$ cat config.mk
export PLATFORM = ihp-sg13g2
export DESIGN_NAME = nand_share_arbiter
export DESIGN_NICKNAME = d
export VERILOG_FILES = /design/src/rtl/nand_share_arbiter.sv
export SDC_FILE = /design/constraint.sdc
export NUM_CORES = 1
export LEC_CHECK = 0
export BUFFER_PORTS_ARGS = -buffer_cell sg13g2_buf_2
export CAP_MARGIN = 20
export CELL_PAD_IN_SITES_DETAIL_PLACEMENT = 0
export CELL_PAD_IN_SITES_GLOBAL_PLACEMENT = 2
export CORE_UTILIZATION = 29
export DETAILED_ROUTE_END_ITERATION = 7
export PLACE_DENSITY_LB_ADDON = 0.1
export SLEW_MARGIN = 20
export SYNTH_ARGS = -nofsm -noshare
export SYNTH_HDL_FRONTEND = slang
export SYNTH_SLANG_ARGS = --single-unit
$ cat constraint.sdc
create_clock -name clk -period 1.15 [get_ports clk]
set_input_delay 0.1725 -clock clk [delete_from_list [all_inputs] [get_ports clk]]
set_output_delay 0.1725 -clock clk [all_outputs]
set_load 0.02 [all_outputs]
$ cat src/rtl/nand_share_arbiter.sv
// -----------------------------------------------------------------------------
// nand_share_arbiter
//
// Shares one NAND datapath between four requesters. A round-robin arbiter
// picks a winner in IDLE, captures that requester's operands, computes
// ~(A & B) in EXEC and pulses ack in DONE before going back to IDLE. Each
// operation takes three cycles. The next operation can start one cycle later
// at the earliest.
//
// Parameters
//   WIDTH     operand and result width (default 8)
//
// Ports
//   clk       rising-edge clock
//   rst_n     asynchronous active-low reset
//   req[3:0]  request, one bit per requester
//   a, b      packed operands; requester i owns bits [i*WIDTH +: WIDTH]
//   gnt[3:0]  one-hot grant, held through EXEC and DONE
//   ack[3:0]  one-hot completion pulse, high in DONE only
//   result    registered NAND result; updates only on the EXEC->DONE edge
//   busy      high whenever the FSM is not in IDLE
//   op_count  completed-operation counter, wraps 255 -> 0
// -----------------------------------------------------------------------------
module nand_share_arbiter #(
    parameter int WIDTH = 8
) (
    input  logic                 clk,
    input  logic                 rst_n,
    input  logic [3:0]           req,
    input  logic [4*WIDTH-1:0]   a,
    input  logic [4*WIDTH-1:0]   b,
    output logic [3:0]           gnt,
    output logic [3:0]           ack,
    output logic [WIDTH-1:0]     result,
    output logic                 busy,
    output logic [7:0]           op_count
);

    typedef enum logic [1:0] {
        IDLE = 2'd0,
        EXEC = 2'd1,
        DONE = 2'd2
    } state_t;

    state_t           state;
    state_t           state_next;
    logic [1:0]       ptr;
    logic [1:0]       winner;
    logic [1:0]       pick;
    logic             pick_valid;
    logic [WIDTH-1:0] a_cap;
    logic [WIDTH-1:0] b_cap;

    // Round-robin search. The search starts at ptr and walks ptr, ptr+1, ...
    // The 2-bit sum wraps modulo 4 by itself.
    always_comb begin
        // NOTE: give every always_comb output a default before any branch.
        // Then no path leaves it unassigned, and no latch is inferred.
        pick       = ptr;
        pick_valid = 1'b0;
        for (int i = 0; i < 4; i++) begin
            if (!pick_valid && req[ptr + 2'(i)]) begin
                pick       = ptr + 2'(i);
                pick_valid = 1'b1;
            end
        end
    end

    always_comb begin
        state_next = state;
        case (state)
            IDLE:    if (pick_valid) state_next = EXEC;
            EXEC:    state_next = DONE;
            DONE:    state_next = IDLE;
            default: state_next = IDLE;
        endcase
    end

    always_ff @(posedge clk or negedge rst_n) begin
        // NOTE: use non-blocking assignments for every register. Each edge
        // then reads the old values, whatever order the statements are in.
        if (!rst_n) state <= IDLE;
        else        state <= state_next;
    end

    always_ff @(posedge clk or negedge rst_n) begin
        if (!rst_n) begin
            ptr      <= 2'd0;
            winner   <= 2'd0;
            gnt      <= 4'b0000;
            ack      <= 4'b0000;
            result   <= '0;
            op_count <= 8'd0;
        end else begin
            case (state)
                IDLE: begin
                    if (pick_valid) begin
                        winner <= pick;
                        gnt    <= 4'b0001 << pick;
                    end
                end
                EXEC: begin
                    result <= ~(a_cap & b_cap);
                    ack    <= gnt;
                end
                DONE: begin
                    gnt      <= 4'b0000;
                    ack      <= 4'b0000;
                    ptr      <= winner + 2'd1;
                    op_count <= op_count + 8'd1;
                end
                default: ;
            endcase
        end
    end

    // Operand capture happens only on the IDLE->EXEC edge. Later changes on
    // a or b therefore cannot reach the result.
    always_ff @(posedge clk) begin
        // NOTE: these registers have no reset. Each one is written before it
        // is read, so a reset would only add routing to the reset net.
        if (state == IDLE && pick_valid) begin
            a_cap <= a[pick*WIDTH +: WIDTH];
            b_cap <= b[pick*WIDTH +: WIDTH];
        end
    end

    assign busy = (state != IDLE);

endmodule
# After elaboration in Yosys (flattened, before gate mapping)
# Index checks and enable logic that the tools add are counted.
classes:
  addsub: 5
  n_lt_le_gt_ge: 4
  n_eq_ne: 3
  n_shift: 3
  n_mux: 20
  n_bitwise: 2
  reduce_logical: 13
ops:
  columns: ["operator", "count"]
  rows:
  - ["variable part select 32 x 6 -> 8 bit", 2]
  - ["case mux 4 bit (2 select lines)", 2]
  - ["less-than comparator 2 x 3 -> 1 bit, second input constant", 4]
  - ["adder 8 x 1 -> 8 bit, second input constant", 1]
  - ["AND 8 bit", 1]
  - ["binary-select mux 1 bit (select 2 bit)", 4]
  - ["2-to-1 mux 1 bit", 8]
  - ["2-to-1 mux 2 bit", 4]
  - ["inverter 8 bit", 1]
  - ["nonzero test 2 bit", 3]
  - ["adder 2 x 1 -> 2 bit, second input constant", 2]
  - ["adder 2 bit, second input constant", 2]
  - ["logical AND 1 bit", 4]
  - ["2-to-1 mux 4 bit", 1]
  - ["case mux 2 bit (2 select lines)", 1]
  - ["AND reduction 2 bit", 2]
  - ["left shift 1 x 2 -> 4 bit, first input constant", 1]
  - ["logical NOT 1 bit", 3]
  - ["equality test 2 x 1 -> 1 bit, second input constant", 1]
  - ["equality test 2 bit, second input constant", 1]
  - ["logical NOT 2 bit", 1]
  - ["inequality test 2 bit, second input constant", 1]
word_totals:
  reg_bits: 46
  inputBits: 70
  output_inout_bits: 25

# Depth between registers and ports, before layout
# Gate-level depths: netlist (run 1).
logic_depth:
  ltp_word: 15
  mapped_depth: 9
  ltp_nobuf: 6

# Worst setup path after synthesis (run 1)
# OpenSTA, ideal clock, no wires.
synth_timing:
  path_type: "input-to-reg"
  startpoint: "input req[2]"
  endpoint: "register a_cap[0]"
  arrival_ps: 968
  required_ps: 1021
  slack_ps: 53
  stages: 9
  n_path_buf: 3
  path_cell_list: "buf_8 -> or2_2 -> o21ai_1 -> o21ai_1 -> buf_4 -> buf_8 -> mux2_1 -> nand2_1 -> a22oi_1"
synth_between:
  elab_chain_cells: 13
synth_rtl:
  columns: ["element", "line_no", "source"]
  rows:
  - ["start, declared", "29", "input logic [3:0] req,"]
  - ["binary-select mux 1 bit (select 2 bit)", "62", "if (!pick_valid && req[ptr + 2'(i)]) begin"]
  - ["2-to-1 mux 1 bit (not written as such)", "62", null]
  - ["2-to-1 mux 1 bit", "62", null]
  - ["logical NOT 1 bit", "62", null]
  - ["logical AND 1 bit", "62", null]
  - ["2-to-1 mux 1 bit", "62", null]
  - ["logical NOT 1 bit", "62", null]
  - ["logical AND 1 bit", "62", null]
  - ["2-to-1 mux 1 bit", "62", null]
  - ["logical NOT 1 bit", "62", null]
  - ["logical AND 1 bit", "62", null]
  - ["2-to-1 mux 2 bit / 2-to-1 mux 1 bit (equally long branches)", "62", null]
  - ["variable part select 32 x 6 -> 8 bit / logical AND 1 bit (equally long branches)", "123, 122", null]
  - ["end signal, assigned", "123", "a_cap <= a[pick*WIDTH +: WIDTH];"]
  - ["end, declared", "51", "logic [WIDTH-1:0] a_cap;"]
# Several ways; a longest one is shown, not always the timed one. The select of a mux whose other input is x is not followed.
# A chain may end at the register's enable or synchronous reset.

# Worst setup path after layout (run 1)
layout_timing:
  startpoint: "register ptr[0]"
  endpoint: "register a_cap[4]"
layout_between:
  elab_chain_cells: 13
layout_rtl:
  columns: ["element", "line_no", "source"]
  rows:
  - ["start, declared", "47", "logic [1:0] ptr;"]
  - ["start signal, assigned", "109", "ptr <= winner + 2'd1;"]
  - ["branches (longest 13 deep; another with adder 2 x 1 -> 2 bit)", null, null]
# Parallel ways; which one is timed is not known. The select of a mux whose other input is x is not followed.

==> metrics.txt, run 1 <==
# TYPE chip_impl_metric gauge
chip_impl_metric{name="power.share.switching",unit="%"} 29.5
chip_impl_metric{name="pin_count_of_the_biggest_net_entering_global_routing",unit=""} 9
chip_impl_metric{name="headroom_to_the_max_slew_limit",unit="%"} 89.3
chip_impl_metric{name="dr.first_iter.drc_count",unit=""} 171
chip_impl_metric{name="first_global_vias",unit=""} 2577
chip_impl_metric{name="io_pins",unit=""} 95
chip_impl_metric{name="synth_seq_area_share",unit="%"} 49.9
chip_impl_metric{name="postSynthCellCount",unit=""} 259
chip_impl_metric{name="die_width",unit="µm"} 160
chip_impl_metric{name="timing_hold_violations_final",unit=""} 0
chip_impl_info{name="final_cell_mix",value="buf_2, dfrbpq_1, buf_1"} 1
chip_impl_info{name="cp_class",value="flop to flop"} 1
chip_impl_metric{name="seq_power_share",unit="%"} 49.1
chip_impl_info{name="worst_path_top_cell_family_by_delay",value="compound AO/OA/AOI/OAI gates"} 1
chip_impl_metric{name="synth_seq_cells",unit=""} 46
chip_impl_metric{name="max_freq",unit="MHz"} 873
chip_impl_metric{name="slew_viol_final",unit=""} 0
chip_impl_metric{name="drv_fanout",unit=""} 0
chip_impl_metric{name="routed-wl-metal3",unit="mm"} 5.30
chip_impl_metric{name="clock_sink_count",unit=""} 46
chip_impl_metric{name="antenna_found_initial",unit=""} 0
chip_impl_metric{name="global_route.usage.metal3",unit="%"} 10.1
chip_impl_info{name="crit_path_capture_type",value="flop"} 1
chip_impl_metric{name="buffer_ports.inserted",unit=""} 94
chip_impl_metric{name="avgSynthCellArea",unit="µm²"} 17.4
chip_impl_metric{name="switching_power",unit="mW"} 2.10
chip_impl_metric{name="power.static_leakage",unit="nW"} 586
chip_impl_info{name="cell_type_with_the_highest_aggregate_area_in_the_netlist",value="dfrbpq_1"} 1
chip_impl_metric{name="tightest_slew",unit="ps"} 269
chip_impl_metric{name="die_h",unit="µm"} 160
chip_impl_metric{name="wl",unit="mm"} 11.2
chip_impl_metric{name="fraction_of_power_consumed_by_the_clock_network",unit="%"} 9.1
chip_impl_metric{name="clock_skew",unit="ps"} 3.12
chip_impl_metric{name="setup_slack",unit="ps"} 4.08
chip_impl_metric{name="routed_wire_length_per_instance",unit="µm"} 26.4
chip_impl_metric{name="dr.pass1.iters",unit=""} 4
chip_impl_metric{name="wl_metal2",unit="mm"} 5.89
chip_impl_metric{name="post-route-min-period",unit="ps"} 1150
chip_impl_metric{name="place_area",unit="µm²"} 5830
chip_impl_info{name="netlist_top_cells_area",value="dfrbpq_1, mux2_1, a22oi_1, a221oi_1, inv_1"} 1
chip_impl_metric{name="dp_hpwl",unit="mm"} 9.02
chip_impl_info{name="grt-busiest-layer",value="Metal2"} 1
chip_impl_metric{name="vias_per_cell",unit=""} 5.41
chip_impl_metric{name="cts.htree.levels",unit=""} 3
chip_impl_metric{name="metal4_wirelength",unit="µm"} 57
chip_impl_metric{name="detail_route.drc_violations",unit=""} 0
chip_impl_metric{name="ys_types",unit=""} 29
chip_impl_info{name="cp-start-kind",value="flop"} 1
chip_impl_metric{name="grtUsagemetal2",unit="%"} 14.2
chip_impl_metric{name="synth-warning-count",unit=""} 1
chip_impl_info{name="most_repeated_library_cell_on_the_critical_path",value="o21ai_1"} 1
chip_impl_metric{name="worst-path-buf-inv",unit=""} 2
chip_impl_metric{name="post-synth-top-area-fraction",unit="%"} 49.9
chip_impl_info{name="tritoncts",value="built"} 1
chip_impl_metric{name="fin_total_pwr",unit="mW"} 7.12
chip_impl_metric{name="minimum_setup_slack_after_placement",unit="ps"} -100
chip_impl_metric{name="vdd.ir_drop.worst",unit="µV"} 11200
chip_impl_metric{name="critical_path.max_fanout",unit=""} 8
chip_impl_metric{name="globalRouteOverflowTotal",unit=""} 0
chip_impl_metric{name="final_antenna_net_count",unit=""} 0
chip_impl_metric{name="gpl.final_weighted_congestion",unit=""} 0.583
chip_impl_metric{name="core-area",unit="µm²"} 15000
chip_impl_metric{name="path_clk_slew",unit="ps"} 50
chip_impl_metric{name="antenna_cells_inserted",unit=""} 0
chip_impl_metric{name="final_core_util",unit="%"} 40.8
chip_impl_metric{name="die-area",unit="µm²"} 25500
chip_impl_metric{name="clockBufferDepth",unit=""} 2
chip_impl_metric{name="syn_area",unit="µm²"} 4520
chip_impl_metric{name="globalRouteTotalUtil",unit="%"} 5.97
chip_impl_info{name="min-delay-path-class",value="input port to flop"} 1
chip_impl_metric{name="worstPathArrival",unit="ps"} 1250
chip_impl_metric{name="fin_nets",unit=""} 496
chip_impl_metric{name="drv_cap",unit=""} 0
chip_impl_metric{name="postLayoutCellArea",unit="µm²"} 6140
chip_impl_metric{name="share_of_layout_cells_above_drive_strength_1",unit="%"} 33.8
chip_impl_metric{name="finalSetupViolations",unit=""} 0
chip_impl_info{name="critPathSlowestCell",value="dfrbpq_2"} 1
chip_impl_info{name="crit_path_cell_trace",value="buf_1 > and2_1 > o21ai_1 > o21ai_1 > o21ai_1 > buf_4 > a221oi_1 > a22oi_1"} 1
chip_impl_metric{name="initial_cell_density_of_the_core",unit="%"} 30.0
chip_impl_metric{name="grt_first_pass_wirelength",unit="mm"} 17.0
chip_impl_metric{name="layout-area-overhead-vs-synth",unit="%"} 35.9
chip_impl_info{name="layout_commonest_cell",value="buf_2"} 1
chip_impl_metric{name="finalCritPeriodShare",unit="%"} 99.6
chip_impl_metric{name="p_int",unit="mW"} 5.02
chip_impl_metric{name="grt_use_metal4",unit="%"} 0
chip_impl_metric{name="post_cts_hold_buffer_count",unit=""} 0
chip_impl_info{name="unrepaired_setup_endpoints_after_global_routing",value="true"} 1
chip_impl_info{name="clockRootBuffer",value="buf_4"} 1
chip_impl_metric{name="power_density",unit="nW/µm²"} 1160
chip_impl_info{name="status",value="finished clean"} 1
chip_impl_metric{name="critical-path-max-stage-delay",unit="ps"} 240
chip_impl_metric{name="tritoncts.num_buffers",unit=""} 9
chip_impl_metric{name="placementRows",unit=""} 32
chip_impl_metric{name="insertion_delay",unit="ps"} 230
chip_impl_metric{name="n_tap_cell",unit=""} 0
chip_impl_metric{name="via_total_after_detailed_routing",unit=""} 2305
chip_impl_metric{name="worst_ep_required_time",unit="ps"} 1250
chip_impl_metric{name="comb_power_share",unit="%"} 41.8
[power by group through the flow]
| stage | Combinational (mW) | Sequential (mW) | Clock (mW) |
|---|---|---|---|
| finish | 2.97 | 3.50 | 0.647 |
| floorplan | 1.55 | 3.60 | 0 |
| CTS | 2.88 | 3.52 | 0.677 |
| global route | 3.30 | 3.58 | 0.743 |
| global placement | 2.82 | 3.52 | 0 |
| detailed placement | 2.83 | 3.54 | 0 |
[flip-flops by register name, summed over array words and instances, names as in the netlist]
register  count
a_cap         8
ack           4
b_cap         8
gnt           4
op_count      8
ptr           2
result        8
state         2
winner        2
[cell usage after synthesis]
master    number
nand3b_1       2
or2_1          3
a21o_1        13
buf_4          6
a22oi_1       28
inv_2          1
or2_2          1
mux2_1        20
nor3_1         2
o21ai_1       17
nand2b_1       8
nor2b_1        2
buf_8          2
and3_2         2
buf_1          4
xnor2_1        5
xor2_1         4
tiehi          1
a221oi_1      16
a21oi_1       10
nand2_1       20
and2_1         1
nor2_2         2
nor2b_2        1
buf_2          5
dfrbpq_1      46
inv_1         32
nand3_1        1
nor2_1         4
[final cells by class]
| type | instances | area [µm²] |
|---|---|---|
| Clock buffer | 9 | 131 |
| Inverter | 33 | 181 |
| Multi-Input combinational cell | 162 | 1890 |
| Fill cell | 979 | 8900 |
| Timing Repair Buffer | 158 | 1550 |
| Clock inverter | 2 | 10.9 |
| Tie cell | 16 | 116 |
| Sequential cell | 46 | 2260 |
[timing repair]
item	CTS	global route
pin swaps	8	18
endpoints found under the hold margin	0	0
setup buffers	4	9
endpoints found under the setup margin	18	22
resized for setup	2	14
[stage by stage]
step           setup TNS, ps  cells  hold slack, ps
2_1_floorplan              0    274             270
3_3_place_gp           -1180    402             274
3_5_place_dp            -867    402             278
4_1_cts                -6.69    417             170
5_1_grt                -1240    426             162
6_report                   0    426             182
[layer usage]
layer | vias to the layer above | part of all wire [%]
Metal1 | 1270 | -
Metal2 | 1011 | 52
Metal3 | 24 | 47
Metal4 | 0 | 0.51
Metal5 | - | 0
[cell families (layout without fill, tap and decap cells)]
family / after synthesis / count (layout) / share of synthesized area (%)
buffers and inverters: 50 / 202 / 8.64
XOR/XNOR: 9 / 9 / 2.89
other: 1 / 16 / 0.161
multiplexers: 20 / 20 / 8.04
AND/OR/NAND/NOR: 49 / 49 / 9.40
AO/OA/AOI/OAI: 84 / 84 / 21.0
flip-flops: 46 / 46 / 49.9
[path summary, 6_finish.rpt]
kind,from,to,slack [ps],cells after the start
worst max register to register,ptr[0],a_cap[4],4,8
worst min register to register,op_count[7],op_count[7],290,1
max in group asynchronous,rst_n,op_count[7],620,2
min in group asynchronous,rst_n,op_count[2],190,1
worst max-delay path,ptr[0],a_cap[4],4,8
worst min-delay path,a[17],a_cap[1],180,3
[worst reg2reg max path: stages, from the launching register on]
cell and delay (ps):
dfrbpq_2 240, buf_1 100, and2_1 90, o21ai_1 60, o21ai_1 100, o21ai_1 70, buf_4 110, a221oi_1 180
a22oi_1 80
Note: power is estimated with default switching activity, not from simulation.
==> run 2: changes to the inputs <==
ABC_AREA = 1   (was default)
RECOVER_POWER = 100   (was default)
==> run 2 against run 1 <==
Compared with the run above:
- the run now ends with setup timing unresolved
- area after synthesis rose by 7.0%
- first-iteration DRC count fell by 39%
- largest cell class is now multi-input combinational cells
- clock skew rose by 4.8 ps
- via count rose by 9.4%
- wire length rose by 7.1%
- fmax fell by 27%
==> metrics.txt, run 2 <==
# TYPE chip_impl_metric gauge
chip_impl_info{name="status",value="complete, but fails checks"} 1
chip_impl_info{name="violations",value="setup timing"} 1
chip_impl_metric{name="detail_route.drc_violations",unit=""} 0
chip_impl_info{name="cp-start-kind",value="flop"} 1
chip_impl_metric{name="worstRegToRegCells",unit=""} 14
chip_impl_metric{name="fillerInstances",unit=""} 1058
chip_impl_metric{name="max_freq",unit="MHz"} 634
chip_impl_info{name="critPathSlowestCell",value="nand4_1"} 1
chip_impl_metric{name="die_h",unit="µm"} 164
chip_impl_metric{name="ys_types",unit=""} 26
chip_impl_metric{name="clock_skew",unit="ps"} 7.90
chip_impl_info{name="crit_path_capture_type",value="flop"} 1
chip_impl_metric{name="finalSetupViolations",unit=""} 23
chip_impl_metric{name="layout-area-overhead-vs-synth",unit="%"} 39.7
chip_impl_metric{name="holdPathStages",unit=""} 5
chip_impl_metric{name="n_tap_cell",unit=""} 0
chip_impl_metric{name="critical_path.max_fanout",unit=""} 8
chip_impl_metric{name="avgSynthCellArea",unit="µm²"} 14.9
chip_impl_metric{name="slew_viol_final",unit=""} 0
chip_impl_metric{name="headroom_to_the_max_slew_limit",unit="%"} 89.6
chip_impl_info{name="rr_startpoint",value="ptr[0]"} 1
chip_impl_metric{name="register_area",unit="µm²"} 2260
chip_impl_metric{name="pin_count_of_the_biggest_net_entering_global_routing",unit=""} 9
chip_impl_metric{name="wl_metal2",unit="mm"} 6.89
chip_impl_info{name="min-delay-path-class",value="input port to flop"} 1
chip_impl_metric{name="path_clk_slew",unit="ps"} 60
chip_impl_metric{name="share_of_layout_cells_above_drive_strength_1",unit="%"} 34.2
chip_impl_metric{name="placementRows",unit=""} 33
chip_impl_metric{name="regToRegSetupSlack",unit="ps"} -430
chip_impl_info{name="crit_path_cell_trace",value="buf_8 > nor2_1 > nor2_2 > o21ai_1 > nand4_1 > buf_1 > nand3_1 > nand2_2 > nor2_2 > buf_8 > nand2_1 > nand3_1 > nor2b_2 > nor2b_2"} 1
chip_impl_metric{name="synth_seq_cells",unit=""} 46
chip_impl_info{name="unrepaired_setup_endpoints_after_global_routing",value="true"} 1
chip_impl_metric{name="multi_input_gate_area_in_the_final_layout",unit="µm²"} 2420
chip_impl_metric{name="dp_hpwl",unit="mm"} 9.96
chip_impl_metric{name="final_core_util",unit="%"} 42.1
chip_impl_info{name="clockRootBuffer",value="buf_4"} 1
chip_impl_metric{name="grt_first_pass_wirelength",unit="mm"} 18.4
chip_impl_metric{name="dr.pass1.iters",unit=""} 4
chip_impl_metric{name="globalRouteOverflowTotal",unit=""} 0
chip_impl_metric{name="tritoncts.num_buffers",unit=""} 9
chip_impl_metric{name="critical-path-max-stage-delay",unit="ps"} 210
chip_impl_metric{name="initial_cell_density_of_the_core",unit="%"} 30.1
chip_impl_info{name="synth_top_cells_by_count",value="nand3_1, dfrbpq_1, nand2_1"} 1
chip_impl_metric{name="via_total_after_detailed_routing",unit=""} 2521
chip_impl_metric{name="synth-warning-count",unit=""} 1
chip_impl_metric{name="clockBufferDepth",unit=""} 2
chip_impl_info{name="layout_commonest_cell",value="buf_2"} 1
chip_impl_metric{name="placed_cells_incl_taps",unit=""} 474
chip_impl_metric{name="drv_fanout",unit=""} 0
chip_impl_metric{name="io_pins",unit=""} 95
chip_impl_metric{name="first_global_vias",unit=""} 2770
chip_impl_metric{name="tightest_slew",unit="ps"} 260
chip_impl_info{name="cell_type_with_the_highest_aggregate_area_in_the_netlist",value="dfrbpq_1"} 1
chip_impl_info{name="worst_path_top_cell_family_by_delay",value="simple AND/OR/NAND/NOR gates"} 1
chip_impl_metric{name="dr.first_iter.drc_count",unit=""} 105
chip_impl_metric{name="wl",unit="mm"} 12.0
chip_impl_metric{name="drv_cap",unit=""} 0
chip_impl_metric{name="core-area",unit="µm²"} 16000
chip_impl_metric{name="cts.htree.levels",unit=""} 3
chip_impl_metric{name="vias_per_cell",unit=""} 4.98
chip_impl_metric{name="clock_sink_count",unit=""} 46
chip_impl_metric{name="postSynthCellCount",unit=""} 324
chip_impl_info{name="rr_endpoint",value="b_cap[5]"} 1
chip_impl_info{name="synth_most_common_cell",value="nand3_1"} 1
chip_impl_info{name="holdCritStartpoint",value="b[18]"} 1
chip_impl_metric{name="minimum_setup_slack_after_placement",unit="ps"} -485
chip_impl_info{name="netlist_top_cells_area",value="dfrbpq_1, nand3_1, nand2_1, nor2b_1, a21oi_1"} 1
chip_impl_metric{name="finalCritPeriodShare",unit="%"} 137
chip_impl_metric{name="routed-wl-metal3",unit="mm"} 5.09
chip_impl_info{name="synth_flop_cell",value="dfrbpq_1"} 1
chip_impl_metric{name="syn_area",unit="µm²"} 4830
chip_impl_metric{name="routed_wire_length_per_instance",unit="µm"} 23.8
chip_impl_metric{name="final_antenna_net_count",unit=""} 0
chip_impl_metric{name="insertion_delay",unit="ps"} 240
chip_impl_metric{name="worstPathArrival",unit="ps"} 1690
chip_impl_metric{name="post-synth-top-area-fraction",unit="%"} 46.6
chip_impl_info{name="timing.hold.worst_endpoint",value="b_cap[2]"} 1
chip_impl_info{name="cp_class",value="flop to flop"} 1
chip_impl_metric{name="post-route-min-period",unit="ps"} 1580
chip_impl_metric{name="setup_slack",unit="ps"} -426
chip_impl_metric{name="synth_seq_area_share",unit="%"} 46.6
chip_impl_metric{name="globalRouteTotalUtil",unit="%"} 6.18
chip_impl_metric{name="gpl.final_weighted_congestion",unit=""} 0.501
chip_impl_metric{name="metal4_wirelength",unit="µm"} 52
chip_impl_metric{name="die_width",unit="µm"} 164
chip_impl_metric{name="fin_cells",unit=""} 506
chip_impl_info{name="final_cell_mix",value="buf_2, buf_1, nand3_1"} 1
chip_impl_metric{name="worst-path-buf-inv",unit=""} 3
chip_impl_metric{name="antenna_cells_inserted",unit=""} 0
chip_impl_metric{name="fin_nets",unit=""} 571
chip_impl_metric{name="worst_ep_required_time",unit="ps"} 1260
chip_impl_metric{name="die-area",unit="µm²"} 26900
chip_impl_metric{name="timing_hold_violations_final",unit=""} 0
chip_impl_info{name="tritoncts",value="built"} 1
chip_impl_metric{name="antenna_found_initial",unit=""} 0
chip_impl_metric{name="buffer_ports.inserted",unit=""} 94
[run 2: cell count changes after synthesis, moves of 16 or more]
cell      change
a22oi_1      -28
a221oi_1     -16
a21oi_1      +17
nand3_1      +61
mux2_1       -20
nand2_1      +19
nor2b_1      +29
[run 2: worst min-delay path, cell delays in order]
cell	delay (ps)
buf_2	60
nand2_2	40
nand3_1	40
nor2b_1	30
nor2b_1	40
[run 2: cells by family after synthesis]
family / synth area share, %
xor gates and xnor gates: 3.30
AOI/OAI and AO/OA: 9.24
other: 0.150
DFF: 46.6
and+or+nand+nor: 34.4
buffers and inverters: 6.27
[run 2: final cells by class]
class / instances / share of cell area (%)
clock buffer: 14 / 2.47
clock inverter: 2 / 0.161
inverter: 18 / 1.83
multi-input combinational: 245 / 35.9
sequential: 46 / 33.4
tie: 16 / 1.72
timing repair buffer: 165 / 24.5
[run 2: routing by layer]
metal | share of wire [%] | vias to the layer above | global-route usage, %
Metal5 | 0 | - | 0
Metal4 | 0.43 | 0 | 0
Metal3 | 42 | 12 | 9.95
Metal2 | 57 | 1056 | 15.3
Metal1 | - | 1453 | -
[run 2: what timing repair did]
| action | 4_1_cts | 5_1_grt |
|---|---|---|
| setup buffers | 17 | 3 |
| hold endpoints to repair | 0 | 0 |
| endpoints found under the setup margin | 23 | 23 |
| hold buffers | 0 | 0 |
| pin swaps | 15 | 15 |
| gates resized for setup | 30 | 28 |
[run 2: worst max-delay path by stage]
stage,cells past startpoint,slack [ps],startpoint,endpoint
after floorplan,13,-330,ptr[0],a_cap[4]
after global placement,16,-440,ptr[0],a_cap[1]
after detailed placement,14,-480,ptr[0],a_cap[2]
after CTS,12,-440,ptr[0],gnt[1]
after global routing,15,-600,ptr[0],a_cap[2]
final,14,-430,ptr[0],b_cap[5]
[run 2: stage by stage]
step / cell area, µm² / TNS [ps] / hold slack (ps)
4_1_cts: 6660 / -8930 / 169
5_1_grt: 6750 / -12710 / 189
3_5_place_dp: 6200 / -9650 / 276
6_report: 6750 / -8510 / 203
3_3_place_gp: 6200 / -8260 / 267
2_1_floorplan: 4970 / -5810 / 264
Power of run 2 is left out: the tool's default activity adds up to more than one toggle a clock period on the data nets, which glitch-free logic cannot reach.
